[src/rtl/ram4k_fill_engine.sv]
// Fill/verify sequencer in front of the 4K x 16 RAM. Host accesses pass through while idle.
// One word per cycle: count cycles of fill, count more when verifying, then a one-cycle DONE.
module ram4k_fill_engine #(
  parameter int ADDR_W = 12,
  parameter int DATA_W = 16
) (
  input  logic              clk,
  input  logic              reset,
  input  logic              start,
  input  logic [1:0]        mode,
  input  logic [ADDR_W-1:0] base,
  input  logic [ADDR_W:0]   count,
  input  logic [DATA_W-1:0] pattern,
  input  logic [DATA_W-1:0] host_in,
  input  logic [ADDR_W-1:0] host_address,
  input  logic              host_load,
  output logic [DATA_W-1:0] host_out,
  output logic [DATA_W-1:0] ram_in,
  output logic [ADDR_W-1:0] ram_address,
  output logic              ram_load,
  input  logic [DATA_W-1:0] ram_out,
  output logic              busy,
  output logic              done,
  output logic              error,
  output logic [ADDR_W-1:0] err_address
);

  typedef enum logic [1:0] {S_IDLE, S_FILL, S_VERIFY, S_DONE} state_t;

  state_t              state_q;
  logic [1:0]          mode_q;
  logic [ADDR_W-1:0]   base_q;
  logic [ADDR_W:0]     count_q;
  logic [DATA_W-1:0]   pattern_q;
  logic [ADDR_W-1:0]   cursor_q;
  logic [ADDR_W:0]     index_q;
  logic                busy_q;
  logic                done_q;
  logic                error_q;
  logic [ADDR_W-1:0]   err_addr_q;

  logic [ADDR_W-1:0]   cursor_d;
  logic [ADDR_W:0]     index_d;
  logic                last_word;
  logic [DATA_W-1:0]   exp_word;

  assign cursor_d  = cursor_q + ADDR_W'(1);
  assign index_d   = index_q + (ADDR_W + 1)'(1);
  assign last_word = (index_d == count_q);
  // Same rule drives the fill data and the verify comparison.
  assign exp_word  = pattern_q + (mode_q[0] ? DATA_W'(index_q) : '0);

  always_ff @(posedge clk or posedge reset) begin
    if (reset) begin
      state_q    <= S_IDLE;
      mode_q     <= '0;
      base_q     <= '0;
      count_q    <= '0;
      pattern_q  <= '0;
      cursor_q   <= '0;
      index_q    <= '0;
      busy_q     <= 1'b0;
      done_q     <= 1'b0;
      error_q    <= 1'b0;
      err_addr_q <= '0;
    end else begin
      done_q <= 1'b0;
      case (state_q)
        S_IDLE: begin
          if (start) begin
            mode_q     <= mode;
            base_q     <= base;
            count_q    <= count;
            pattern_q  <= pattern;
            cursor_q   <= base;
            index_q    <= '0;
            error_q    <= 1'b0;
            err_addr_q <= '0;
            if (count == '0) begin
              state_q <= S_DONE;
              done_q  <= 1'b1;
            end else begin
              state_q <= S_FILL;
              busy_q  <= 1'b1;
            end
          end
        end
        S_FILL: begin
          cursor_q <= cursor_d;
          index_q  <= index_d;
          if (last_word) begin
            if (mode_q[1]) begin
              state_q  <= S_VERIFY;
              cursor_q <= base_q;
              index_q  <= '0;
            end else begin
              state_q <= S_DONE;
              busy_q  <= 1'b0;
              done_q  <= 1'b1;
            end
          end
        end
        S_VERIFY: begin
          cursor_q <= cursor_d;
          index_q  <= index_d;
          // Only the first mismatch is recorded; the scan always runs to the end.
          if ((ram_out != exp_word) && !error_q) begin
            error_q    <= 1'b1;
            err_addr_q <= cursor_q;
          end
          if (last_word) begin
            state_q <= S_DONE;
            busy_q  <= 1'b0;
            done_q  <= 1'b1;
          end
        end
        S_DONE: begin
          state_q <= S_IDLE;
        end
        default: begin
          state_q <= S_IDLE;
          busy_q  <= 1'b0;
        end
      endcase
    end
  end

  always_comb begin
    ram_in      = host_in;
    ram_address = host_address;
    ram_load    = 1'b0;
    host_out    = '0;
    case (state_q)
      S_IDLE: begin
        ram_load = host_load;
        host_out = ram_out;
      end
      S_FILL: begin
        ram_in      = exp_word;
        ram_address = cursor_q;
        ram_load    = 1'b1;
      end
      S_VERIFY: begin
        ram_in      = exp_word;
        ram_address = cursor_q;
      end
      S_DONE: begin
        host_out = ram_out;
      end
      default: begin
        ram_load = 1'b0;
      end
    endcase
  end

  assign busy        = busy_q;
  assign done        = done_q;
  assign error       = error_q;
  assign err_address = err_addr_q;

endmodule

[config.mk]
export PLATFORM = asap7
export DESIGN_NAME = ram4k_fill_engine
export DESIGN_NICKNAME = d
export VERILOG_FILES = /design/src/rtl/ram4k_fill_engine.sv
export SDC_FILE = /design/constraint.sdc
export NUM_CORES = 1
export LEC_CHECK = 0
export BUFFER_PORTS_ARGS = -buffer_cell BUFx2_ASAP7_75t_R
export CORE_MARGIN = 1.5
export CORE_UTILIZATION = 40
export CORNER = WC
export DETAILED_ROUTE_END_ITERATION = 8
export GPL_ROUTABILITY_DRIVEN = 1
export PLACE_DENSITY = 0.7
export SLEW_MARGIN = 10
export SYNTH_ARGS = -nofsm -noshare
export SYNTH_HDL_FRONTEND = slang
export SYNTH_SLANG_ARGS = --single-unit
[constraint.sdc]
# times in ps, capacitances in fF
create_clock -name clk -period 2760 [get_ports clk]
set_clock_uncertainty 20 [all_clocks]
set_input_delay 690 -clock clk [delete_from_list [all_inputs] [get_ports clk]]
set_output_delay 690 -clock clk [all_outputs]
set_load 5 [all_outputs]
## After elaboration in Yosys (flattened, before gate mapping)

Cells that the tools add are included.
Widths: inputs -> output; s select.

| storage, ports and cells | value |
|---|---|
| flip-flop bits (word level) | 85 |
| input bits | 91 |
| output and inout bits | 60 |
| word-level logic and storage cells | 75 |

| operators by class | value |
|---|---|
| $add $sub $neg | 3 |
| equality and inequality tests | 11 |
| muxes and demuxes | 37 |
| reduce and logical (&&, ||, !) cells | 13 |

Operator list:

| cell | number |
|---|---|
| $mux 12 | 6 |
| $mux 13 | 4 |
| $pmux 13 s3 | 1 |
| $pmux 12 s3 | 1 |
| $mux 16 | 2 |
| $pmux 12 s2 | 1 |
| $add 16x13->16 | 1 |
| $ne 16x16->1 | 1 |
| $add 13x1->13 const B | 1 |
| $eq 13x13->1 | 1 |
| $logic_not 13->1 | 1 |
| $mux 1 | 13 |
| $add 12x1->12 const B | 1 |
| $ne 2x2->1 const B | 6 |
| $mux 2 | 4 |
| $pmux 2 s4 | 1 |
| $pmux 1 s3 | 2 |
| $reduce_and 3->1 | 2 |
| $reduce_and 6->1 | 1 |
| $eq 2x2->1 const B | 2 |
| $pmux 1 s2 | 2 |
| $reduce_and 2->1 | 2 |
| $reduce_or 2->1 | 2 |
| $reduce_bool 3->1 | 1 |
| other kinds (5) | 5 |

## Logic depth before layout (Yosys ltp)

Gate-level depths: netlist of run 1.

| logic depth | value |
|---|---|
| depth after elaboration | 6 |
| mapped depth | 16 |
| mapped depth without buffers | 11 |

## Worst setup path before layout of run 1

Ideal clock, no wire load.

| timing path | value |
|---|---|
| path kind | input -> output |
| start | in host_in[10] |
| end | out ram_in[10] |
| arrival time | 771.9 ps |
| required time | 2050.0 ps |
| path slack | 1278.1 ps |
| cell stages on the path | 2 |
| path buffers | 0 |
| cells stage by stage | AND3x1 -> AO21x1 |

| between the ends | value |
|---|---|
| cells in the longest elaborated chain, start to end | 1 |

Ends and longest elaborated chain:

| what | line | source |
|---|---|---|
| from (decl) | 14 | `input logic [DATA_W-1:0] host_in,` |
| $mux 16 | 133 | `case (state_q)` |
| to (decl) | 18 | `output logic [DATA_W-1:0] ram_in,` |

No other way between the ends.

## Final worst setup path of run 1

| timing path | value |
|---|---|
| start | reg mode_q[0] |
| end | out ram_in[14] |

| between the ends | value |
|---|---|
| cells in the longest elaborated chain, start to end | 3 |

Ends and longest elaborated chain:

| what | line | source |
|---|---|---|
| from (decl) | 31 | `logic [1:0] mode_q;` |
| from (signal assigned) | 71 | `mode_q <= mode;` |
| $mux 13 | 51 | `assign exp_word = pattern_q + (mode_q[0] ? DATA_W'(index_q) : '0);` |
| $add 16x13->16 | 51 |  |
| $mux 16 | 133 |  |

No other way between the ends.

==> flow_summary.json, run 1 <==
{
  "utilization_pct": 45.8,
  "outcome": "completed",
  "switching_share_pct": 28.2,
  "worst_pin_slew_ps": 262,
  "clkTransAtPathRegs_ps": 40,
  "maxCapViolations": 0,
  "synth_top_area_share_pct": 30.5,
  "yosysSeqAreaShare_pct": 30.5,
  "dp_hpwl_um": 1960,
  "worstPathCellList": "BUFx2, OR2x2, FAx1, OA211x2, OR3x1, AO21x1, NAND2x1, OA21x2, XNOR2x2, NOR2x1, AO21x1, BUFx2",
  "fin_crit_sh_pct": 55.7,
  "p_sw_mw": 0.0119,
  "wire_per_inst_um": 2.35,
  "drtIter0Drc": 187,
  "vias": 8246,
  "hold_class": "reg -> reg",
  "finalSetupTns_ps": 0,
  "ys_warn_count": 1,
  "clock_latency_ps": 96,
  "cp.arrival_ps": 826,
  "end_kind": "output port",
  "rsz0062_at_grt": "false",
  "grt_pass1_vias": 7254,
  "start_util_pct": 40.9,
  "die_w_um": 19.2,
  "p_int_mw": 0.0287,
  "worstPathRequired_ps": 2050,
  "yosys.area.top_type": "DFFASRHQNx1",
  "ys_seq_elements": 85,
  "netlist_top_cells_area": "DFFASRHQNx1 31%, AO21x1 6.1%, OA21x2 6.0%",
  "cts_setup_buffers": 0,
  "gr-total-overflow": 0,
  "viasPerCell": 7.54,
  "power_density_mw_per_mm2": 356,
  "p_total_mw": 0.0421,
  "antenna_left": 0,
  "grt_max_degree": 73,
  "syn_to_final_growth_pct": 12.0,
  "power.share.combinational_pct": 13.0,
  "ios": 151,
  "cp_slowest_cell": "BUFx2",
  "slew_headroom_pct": 18.2,
  "ir_worst_vdd_mv": 0.150,
  "layout-drive-gt1-share_pct": 39.2,
  "diodes": 0,
  "finalWeightedCongestion": 0.586,
  "yosysMostFrequentCell": "DFFASRHQNx1",
  "port_buffers": 150,
  "worstPathMaxFanout": 35,
  "syn_avg_cell_area_sq_um": 0.130,
  "fmaxAchievable_mhz": 651,
  "drc": 0,
  "nets": 1065,
  "totalWireLength_um": 2570,
  "gr-usage-all-layers_pct": 8.15,
  "path_class": "reg -> out",
  "ys_top_cells_by_count": "85 x DFFASRHQNx1, 74 x AO21x1, 71 x BUFx2",
  "seqPwrFrac_pct": 46.8,
  "core_area_sq_um": 258,
  "grt_pass1_wl_um": 3890,
  "cts_sinks": 85,
  "cts_root_buffer": "BUFx4",
  "ctsHtreeMaxLevel": 3,
  "synth_cell_type_count": 39,
  "async_reset_ff_share_pct": 100,
  "synthesis.area_sq_um": 106,
  "row_count": 59,
  "setup_viol": 0,
  "die_y_um": 19.2,
  "power.share.clock_pct": 40.3,
  "cts_tree": "built",
  "clockBufferDepth": 2,
  "slew_violations": 0,
  "dieArea_sq_um": 370,
  "cts_made_buffers": 9,
  "cp-start-kind": "flop",
  "dr.pass1.iters": 4,
  "fin_crit_ps": 1536,
  "hold_buffers": 0,
  "synth_ff_type": "DFFASRHQNx1",
  "power.leakage_nw": 1580,
  "netlist_instances": 811,
  "final-hold-violation-count": 0,
  "slowest_delay_ps": 124,
  "cts_resized": 0
}
-- layout by cell type, fill, tap and decap left out, types with 38 or more instances in the layout --
| cell type | count |
|---|---|
| BUFx2 | 158 |
| DFFASRHQNx1 | 85 |
| TIEHIx1 | 85 |
| AO21x1 | 74 |
| OA21x2 | 62 |
| INVx1 | 58 |
| NAND2x1 | 52 |
| AND3x1 | 49 |
| NOR2x1 | 48 |
| XNOR2x2 | 38 |
-- metrics by stage --
stage / hold WS (ps) / setup slack (ps) / instance area, sq um / instances
final: 65.0 / 1224 / 118 / 1094
after global routing: 67.7 / 1193 / 118 / 1094
after CTS: 65.6 / 1225 / 118 / 1094
after detailed placement: 66.1 / 1230 / 117 / 1080
after global placement: 62.1 / 1231 / 117 / 1080
after floorplan: 59.5 / 1278 / 109 / 895
-- kinds of logic (layout without fill, tap and decap cells) --
logic type | Yosys count | count (layout) | synth area share, %
xor+xnor | 72 | 72 | 11.0
simple gates | 260 | 260 | 22.7
fa+ha+maj | 5 | 5 | 0.690
compound gates | 238 | 238 | 25.5
other cells | 1 | 85 | 0.0414
buf+inv | 150 | 231 | 9.64
flops | 85 | 85 | 30.5
-- path summary, 6_finish.rpt --
path | startpoint | endpoint | slack (ps) | depth (start not counted)
worst max-delay path | mode_q[0]$_DFFE_PP0P_ | ram_in[14] | 1224 | 12
worst min-delay path | base_q[5]$_DFFE_PP0P_ | base_q[5]$_DFFE_PP0P_ | 65 | 1
worst max register to register | mode_q[0]$_DFFE_PP0P_ | err_address[1]$_DFFE_PP0P_ | 1728 | 12
worst min register to register | base_q[5]$_DFFE_PP0P_ | base_q[5]$_DFFE_PP0P_ | 65 | 1
max in group asynchronous | reset | pattern_q[3]$_DFFE_PP0P_ | 1899 | 3
min in group asynchronous | reset | base_q[3]$_DFFE_PP0P_ | 617 | 2
-- cell type report --
class                      instances  area (sq um)
clock buffer                      13          1.44
clock inverter                     1        0.0729
fill                            1368           140
inverter                          60          2.68
multi-input combinational        575          63.2
sequential                        85          32.2
tap                              118          3.44
tie                               85          3.72
timing repair buffer             157          11.5
-- worst max-delay path, delay by kind of cell (launching register included) --
family / cells / cell delay (ps)
and+or+nand+nor: 4 / 185
buffers and inverters: 2 / 167
adders and majority gates: 1 / 47
AOI/OAI and AO/OA: 4 / 177
DFF: 1 / 87
xor gates and xnor gates: 1 / 58
-- flip-flops by register name (all words and copies together), names as in the netlist --
signal	count
mode_q	2
done	1
err_address	12
pattern_q	16
state_q	2
cursor_q	12
index_q	13
busy	1
base_q	12
count_q	13
error	1
-- layer usage --
metal | track usage (%) | wire length (um) | vias up
M2 | 19.9 | 986 | 4543
M5 | 2.34 | 87 | 0
M6 | 0 | 0 | 0
M4 | 1.91 | 294 | 87
M7 | 0 | 0 | -
M1 | - | - | 3045
M3 | 15.7 | 1200 | 571
-- power by group through the flow --
stage	registers [mW]	clock network, mW	logic (mW)
2_1_floorplan	0.0204	0	0.00318
6_report	0.0197	0.0170	0.00546
4_1_cts	0.0197	0.0171	0.00545
5_1_grt	0.0197	0.0180	0.00574
3_3_place_gp	0.0203	0	0.00541
3_5_place_dp	0.0203	0	0.00543
Power figures use the tool's default switching activity.
==> inputs of run 2 (changes only) <==
--- a/config.mk
+++ b/config.mk
@@ -11,7 +11,7 @@
 export CORNER = WC
 export DETAILED_ROUTE_END_ITERATION = 8
 export GPL_ROUTABILITY_DRIVEN = 1
-export PLACE_DENSITY = 0.7
+export PLACE_DENSITY = 0.72
 export SLEW_MARGIN = 10
 export SYNTH_ARGS = -nofsm -noshare
 export SYNTH_HDL_FRONTEND = slang
==> constraint.sdc (replaced) <==
# times in ps, capacitances in fF
create_clock -name clk -period 1413 [get_ports clk]
set_clock_uncertainty 20 [all_clocks]
set_input_delay 353.25 -clock clk [delete_from_list [all_inputs] [get_ports clk]]
set_output_delay 353.25 -clock clk [all_outputs]
set_load 5 [all_outputs]
==> flow_summary.json, run 2 (same netlist as run 1, synthesis figures left out) <==
{
  "drtIter0Drc": 268,
  "fin_crit_sh_pct": 85.4,
  "clockBufferDepth": 2,
  "grt_max_degree": 67,
  "rr_startpoint": "mode_q[0]$_DFFE_PP0P_",
  "worstReg2RegEnd": "err_address[9]$_DFFE_PP0P_",
  "cts_made_buffers": 9,
  "layout-drive-gt1-share_pct": 39.4,
  "antenna_left": 0,
  "power.share.combinational_pct": 11.2,
  "worstPathRequired_ps": 1040,
  "ios": 151,
  "syn_to_final_growth_pct": 12.2,
  "final_common_cell": "BUFx2",
  "start_util_pct": 40.9,
  "cts_setup_buffers": 0,
  "cts_resized": 0,
  "diodes": 0,
  "switching_share_pct": 28.2,
  "viasPerCell": 7.61,
  "whs_ps": 65.2,
  "p_int_mw": 0.0590,
  "maxCapViolations": 0,
  "wire_per_inst_um": 2.38,
  "slew_violations": 0,
  "rsz0062_at_grt": "false",
  "final_cell_mix": "158 x BUFx2, 85 x DFFASRHQNx1, 85 x TIEHIx1",
  "gr-total-overflow": 0,
  "finalSetupTns_ps": 0,
  "largest_reg_flops": 16,
  "cp.arrival_ps": 833,
  "cp-start-kind": "flop",
  "routed-wl-m3_um": 1240,
  "drc": 0,
  "utilization_pct": 45.9,
  "path_class": "reg -> out",
  "end_kind": "output port",
  "fin_crit_ps": 1207,
  "p_sw_mw": 0.0238,
  "nets": 1065,
  "top_regs": "pattern_q: 16 flops, count_q: 13 flops, index_q: 13 flops",
  "dr.pass1.iters": 4,
  "outcome": "completed",
  "dieArea_sq_um": 370,
  "routed-wl-m4_um": 284,
  "gr-usage-all-layers_pct": 8.23,
  "cts_root_buffer": "BUFx4",
  "finalWeightedCongestion": 0.577,
  "worst_pin_slew_ps": 260,
  "slew_headroom_pct": 18.8,
  "hold_class": "reg -> reg",
  "m2_length_um": 1000,
  "ir_worst_vdd_mv": 0.411,
  "power.leakage_nw": 1580,
  "vias": 8346,
  "die_w_um": 19.2,
  "cts_tree": "built",
  "hold_end": "base_q[5]$_DFFE_PP0P_",
  "row_count": 59,
  "clock_latency_ps": 96,
  "die_y_um": 19.2,
  "r2r_cells": 11,
  "worstPathMaxFanout": 21,
  "power.share.clock_pct": 43.5,
  "clkTransAtPathRegs_ps": 40,
  "hp-start": "base_q[5]$_DFFE_PP0P_",
  "grt_pass1_wl_um": 3900,
  "seqPwrFrac_pct": 45.4,
  "fmaxAchievable_mhz": 829,
  "port_buffers": 150,
  "hold_buffers": 0,
  "top_register": "pattern_q",
  "worstHoldPathCells": 1,
  "totalWireLength_um": 2610,
  "grt_pass1_vias": 7255,
  "core_area_sq_um": 258,
  "dp_hpwl_um": 2010,
  "timing.reg2reg.setup_slack_ps": 418,
  "setup_viol": 0,
  "power_density_mw_per_mm2": 712,
  "cts_sinks": 85,
  "final-hold-violation-count": 0,
  "ctsHtreeMaxLevel": 3
}
## run 2: cell count changes in the layout (fill, tap and decap cells not counted), sizes merged
cell / previous run / this run
INV: 61 / 62
BUF: 170 / 171
## run 2: power groups by stage
stage | clock network [mW] | logic, mW | registers (mW)
6_report | 0.0367 | 0.00945 | 0.0383
5_1_grt | 0.0390 | 0.00995 | 0.0382
4_1_cts | 0.0372 | 0.00942 | 0.0383
3_5_place_dp | 0 | 0.00940 | 0.0395
3_3_place_gp | 0 | 0.00942 | 0.0395
2_1_floorplan | 0 | 0.00492 | 0.0397
## run 2: worst max path at each step
stage,from,endpoint,slack [ps],cells after the start
2_1_floorplan,mode_q[0]$_DFFE_PP0P_,ram_in[12],397,12
3_3_place_gp,mode_q[0]$_DFFE_PP0P_,ram_in[15],325,11
3_5_place_dp,mode_q[0]$_DFFE_PP0P_,ram_in[15],313,11
4_1_cts,mode_q[0]$_DFFE_PP0P_,ram_in[15],205,11
5_1_grt,mode_q[0]$_DFFE_PP0P_,ram_in[15],174,11
6_report,mode_q[0]$_DFFE_PP0P_,ram_in[15],206,11
## run 2: cell type report
cell class,instances,area (sq um)
clock inverters,2,0.146
fillers,1383,140
inverters,60,2.68
repair buffers,157,11.5
tie cells,85,3.72
multi-input cells,575,63.2
flip-flops and latches,85,32.2
clock buffers,14,1.68
well taps,118,3.44
## run 2: per-layer routing
| metal | track usage [%] | up-vias | part of all wire [%] |
|---|---|---|---|
| M1 | - | 3047 | - |
| M4 | 2.21 | 104 | 11 |
| M2 | 19.9 | 4567 | 38 |
| M5 | 2.04 | 0 | 3.1 |
| M7 | 0 | - | 0 |
| M6 | 0 | 0 | 0 |
| M3 | 16.1 | 628 | 48 |
## run 2: worst max-delay path, cell delays in order (launching register included)
cell and delay [ps]:
DFFASRHQNx1 172, BUFx2 119, NOR2x1 52, XNOR2x2 55
AO32x1 36, AO21x1 40, AO21x1 50, AO21x1 46
AND2x2 38, XNOR2x2 51, AO21x1 31, BUFx2 44
## run 2: per-stage QoR
step	area [sq um]	power [mW]	instances	setup slack, ps
final	119	0.0844	1096	206
after global routing	119	0.0872	1096	174
after CTS	119	0.0850	1096	205
after detailed placement	117	0.0489	1080	313
after global placement	117	0.0489	1080	325
after floorplan	109	0.0446	895	397
==> inputs of run 3 (changes only) <==
--- a/config.mk
+++ b/config.mk
@@ -11,6 +11,7 @@
 export CORNER = WC
 export DETAILED_ROUTE_END_ITERATION = 8
 export GPL_ROUTABILITY_DRIVEN = 1
+export GPL_TIMING_DRIVEN = 0
 export PLACE_DENSITY = 0.72
 export SLEW_MARGIN = 10
 export SYNTH_ARGS = -nofsm -noshare
==> flow_summary.json, run 3 (same netlist as run 1, synthesis figures left out) <==
{
  "ir_worst_vdd_mv": 0.308,
  "switching_share_pct": 29.1,
  "grt_pass1_vias": 7769,
  "clockBufferDepth": 2,
  "slew_headroom_pct": 54.9,
  "vias": 8788,
  "dr.pass1.iters": 4,
  "fmaxAchievable_mhz": 836,
  "fin_crit_ps": 1196,
  "worstPathMaxFanout": 10,
  "totalWireLength_um": 2860,
  "p_int_mw": 0.0564,
  "setup_viol": 0,
  "top_register": "pattern_q",
  "cts_setup_buffers": 0,
  "worstPathRequired_ps": 1040,
  "port_buffers": 150,
  "largest_reg_flops": 16,
  "cts_root_buffer": "BUFx4",
  "r2r_cells": 16,
  "power.share.clock_pct": 41.0,
  "critPathLaunch": "mode_q[0]$_DFFE_PP0P_",
  "maxCapViolations": 0,
  "hold_end": "base_q[5]$_DFFE_PP0P_",
  "grt_pass1_wl_um": 4230,
  "worstReg2RegEnd": "err_address[5]$_DFFE_PP0P_",
  "rr_startpoint": "mode_q[0]$_DFFE_PP0P_",
  "die_y_um": 19.2,
  "rsz0062_at_grt": "false",
  "drc": 0,
  "ios": 151,
  "nets": 1150,
  "row_count": 59,
  "power.leakage_nw": 1800,
  "finalSetupTns_ps": 0,
  "hold_class": "reg -> reg",
  "hold_buffers": 0,
  "cts_sinks": 85,
  "path_class": "reg -> out",
  "die_w_um": 19.2,
  "cts_tree": "built",
  "cts_resized": 0,
  "timing.reg2reg.setup_slack_ps": 371,
  "top_regs": "pattern_q: 16 flops, count_q: 13 flops, index_q: 13 flops",
  "core_area_sq_um": 258,
  "power_density_mw_per_mm2": 651,
  "p_sw_mw": 0.0239,
  "worst_pin_slew_ps": 144,
  "utilization_pct": 48.8,
  "gr-total-overflow": 0,
  "cp-start-kind": "flop",
  "clkTransAtPathRegs_ps": 42,
  "diodes": 0,
  "grt_max_degree": 33,
  "power.share.combinational_pct": 12.4,
  "hp-start": "base_q[5]$_DFFE_PP0P_",
  "final_cell_mix": "222 x BUFx2, 85 x DFFASRHQNx1, 85 x TIEHIx1",
  "viasPerCell": 7.45,
  "fin_crit_sh_pct": 84.6,
  "worstHoldPathCells": 1,
  "dp_hpwl_um": 2300,
  "final_common_cell": "BUFx2",
  "wire_per_inst_um": 2.42,
  "end_kind": "output port",
  "layout-drive-gt1-share_pct": 44.2,
  "antenna_left": 0,
  "slew_violations": 0,
  "clock_latency_ps": 96,
  "outcome": "completed",
  "cp.arrival_ps": 823,
  "seqPwrFrac_pct": 46.6,
  "finalWeightedCongestion": 0.596,
  "cts_made_buffers": 9,
  "drtIter0Drc": 205,
  "gr-usage-all-layers_pct": 9.06,
  "start_util_pct": 40.9,
  "syn_to_final_growth_pct": 19.3,
  "dieArea_sq_um": 370,
  "ctsHtreeMaxLevel": 3,
  "final-hold-violation-count": 0
}
## run 3: cell types whose count changed in the layout (fill, tap and decap cells not counted)
cell	delta
BUFx3	+7
BUFx2	+64
BUFx6f	+12
INVx4	+1
BUFx16f	+2
BUFx8	+1
BUFx10	-2
BUFx5	-1
## run 3: layout make-up
class                      count  area [sq um]
sequential                    85          32.2
tie                           85          3.72
tap                          118          3.44
fill                        1414           132
clock buffer                  12          1.37
timing repair buffer         152          11.6
multi-input combinational    575          63.2
clock inverter                 3         0.233
buffer                        90          7.54
inverter                      60          2.68
## run 3: stage by stage
stage	instance area (sq um)	setup WS, ps	hold slack, ps	total power [mW]	instances
floorplan	109	397	59.5	0.0446	895
global placement	124	330	62.1	0.0493	1163
detailed placement	124	328	63.0	0.0496	1165
CTS	126	214	62.5	0.0827	1180
global route	126	179	66.1	0.0849	1180
finish	126	217	62.8	0.0820	1180
## run 3: worst max-delay path: stages, from the launching register on
cell	delay, ps
DFFASRHQNx1	94
BUFx6f	37
BUFx3	45
BUFx2	68
OR2x2	53
FAx1	45
OA211x2	65
OR3x1	59
AO21x1	43
NAND2x1	26
OA21x2	40
XNOR2x2	60
NOR2x1	19
AO21x1	26
BUFx2	41
## run 3: worst max-delay path by stage
| stage | endpoint | depth (start not counted) |
|---|---|---|
| CTS | ram_in[12] | 13 |
| detailed placement | ram_in[12] | 13 |
| global placement | ram_in[12] | 13 |
| finish | ram_in[14] | 14 |
| floorplan | ram_in[12] | 12 |
| global route | ram_in[12] | 13 |
## run 3: power by group through the flow
stage	Combinational (mW)	Clock [mW]	Sequential (mW)
4_1_cts	0.0101	0.0343	0.0383
5_1_grt	0.0106	0.0360	0.0382
3_5_place_dp	0.0101	0	0.0395
3_3_place_gp	0.00956	0	0.0398
2_1_floorplan	0.00492	0	0.0397
6_report	0.0101	0.0337	0.0383
## run 3: metal layers
metal	global-route usage [%]	vias up	wire, um
M7	0	-	0
M1	-	3216	-
M2	22.0	4838	1080
M3	17.3	633	1320
M5	3.09	2	123
M6	0	0	3
M4	1.98	99	326
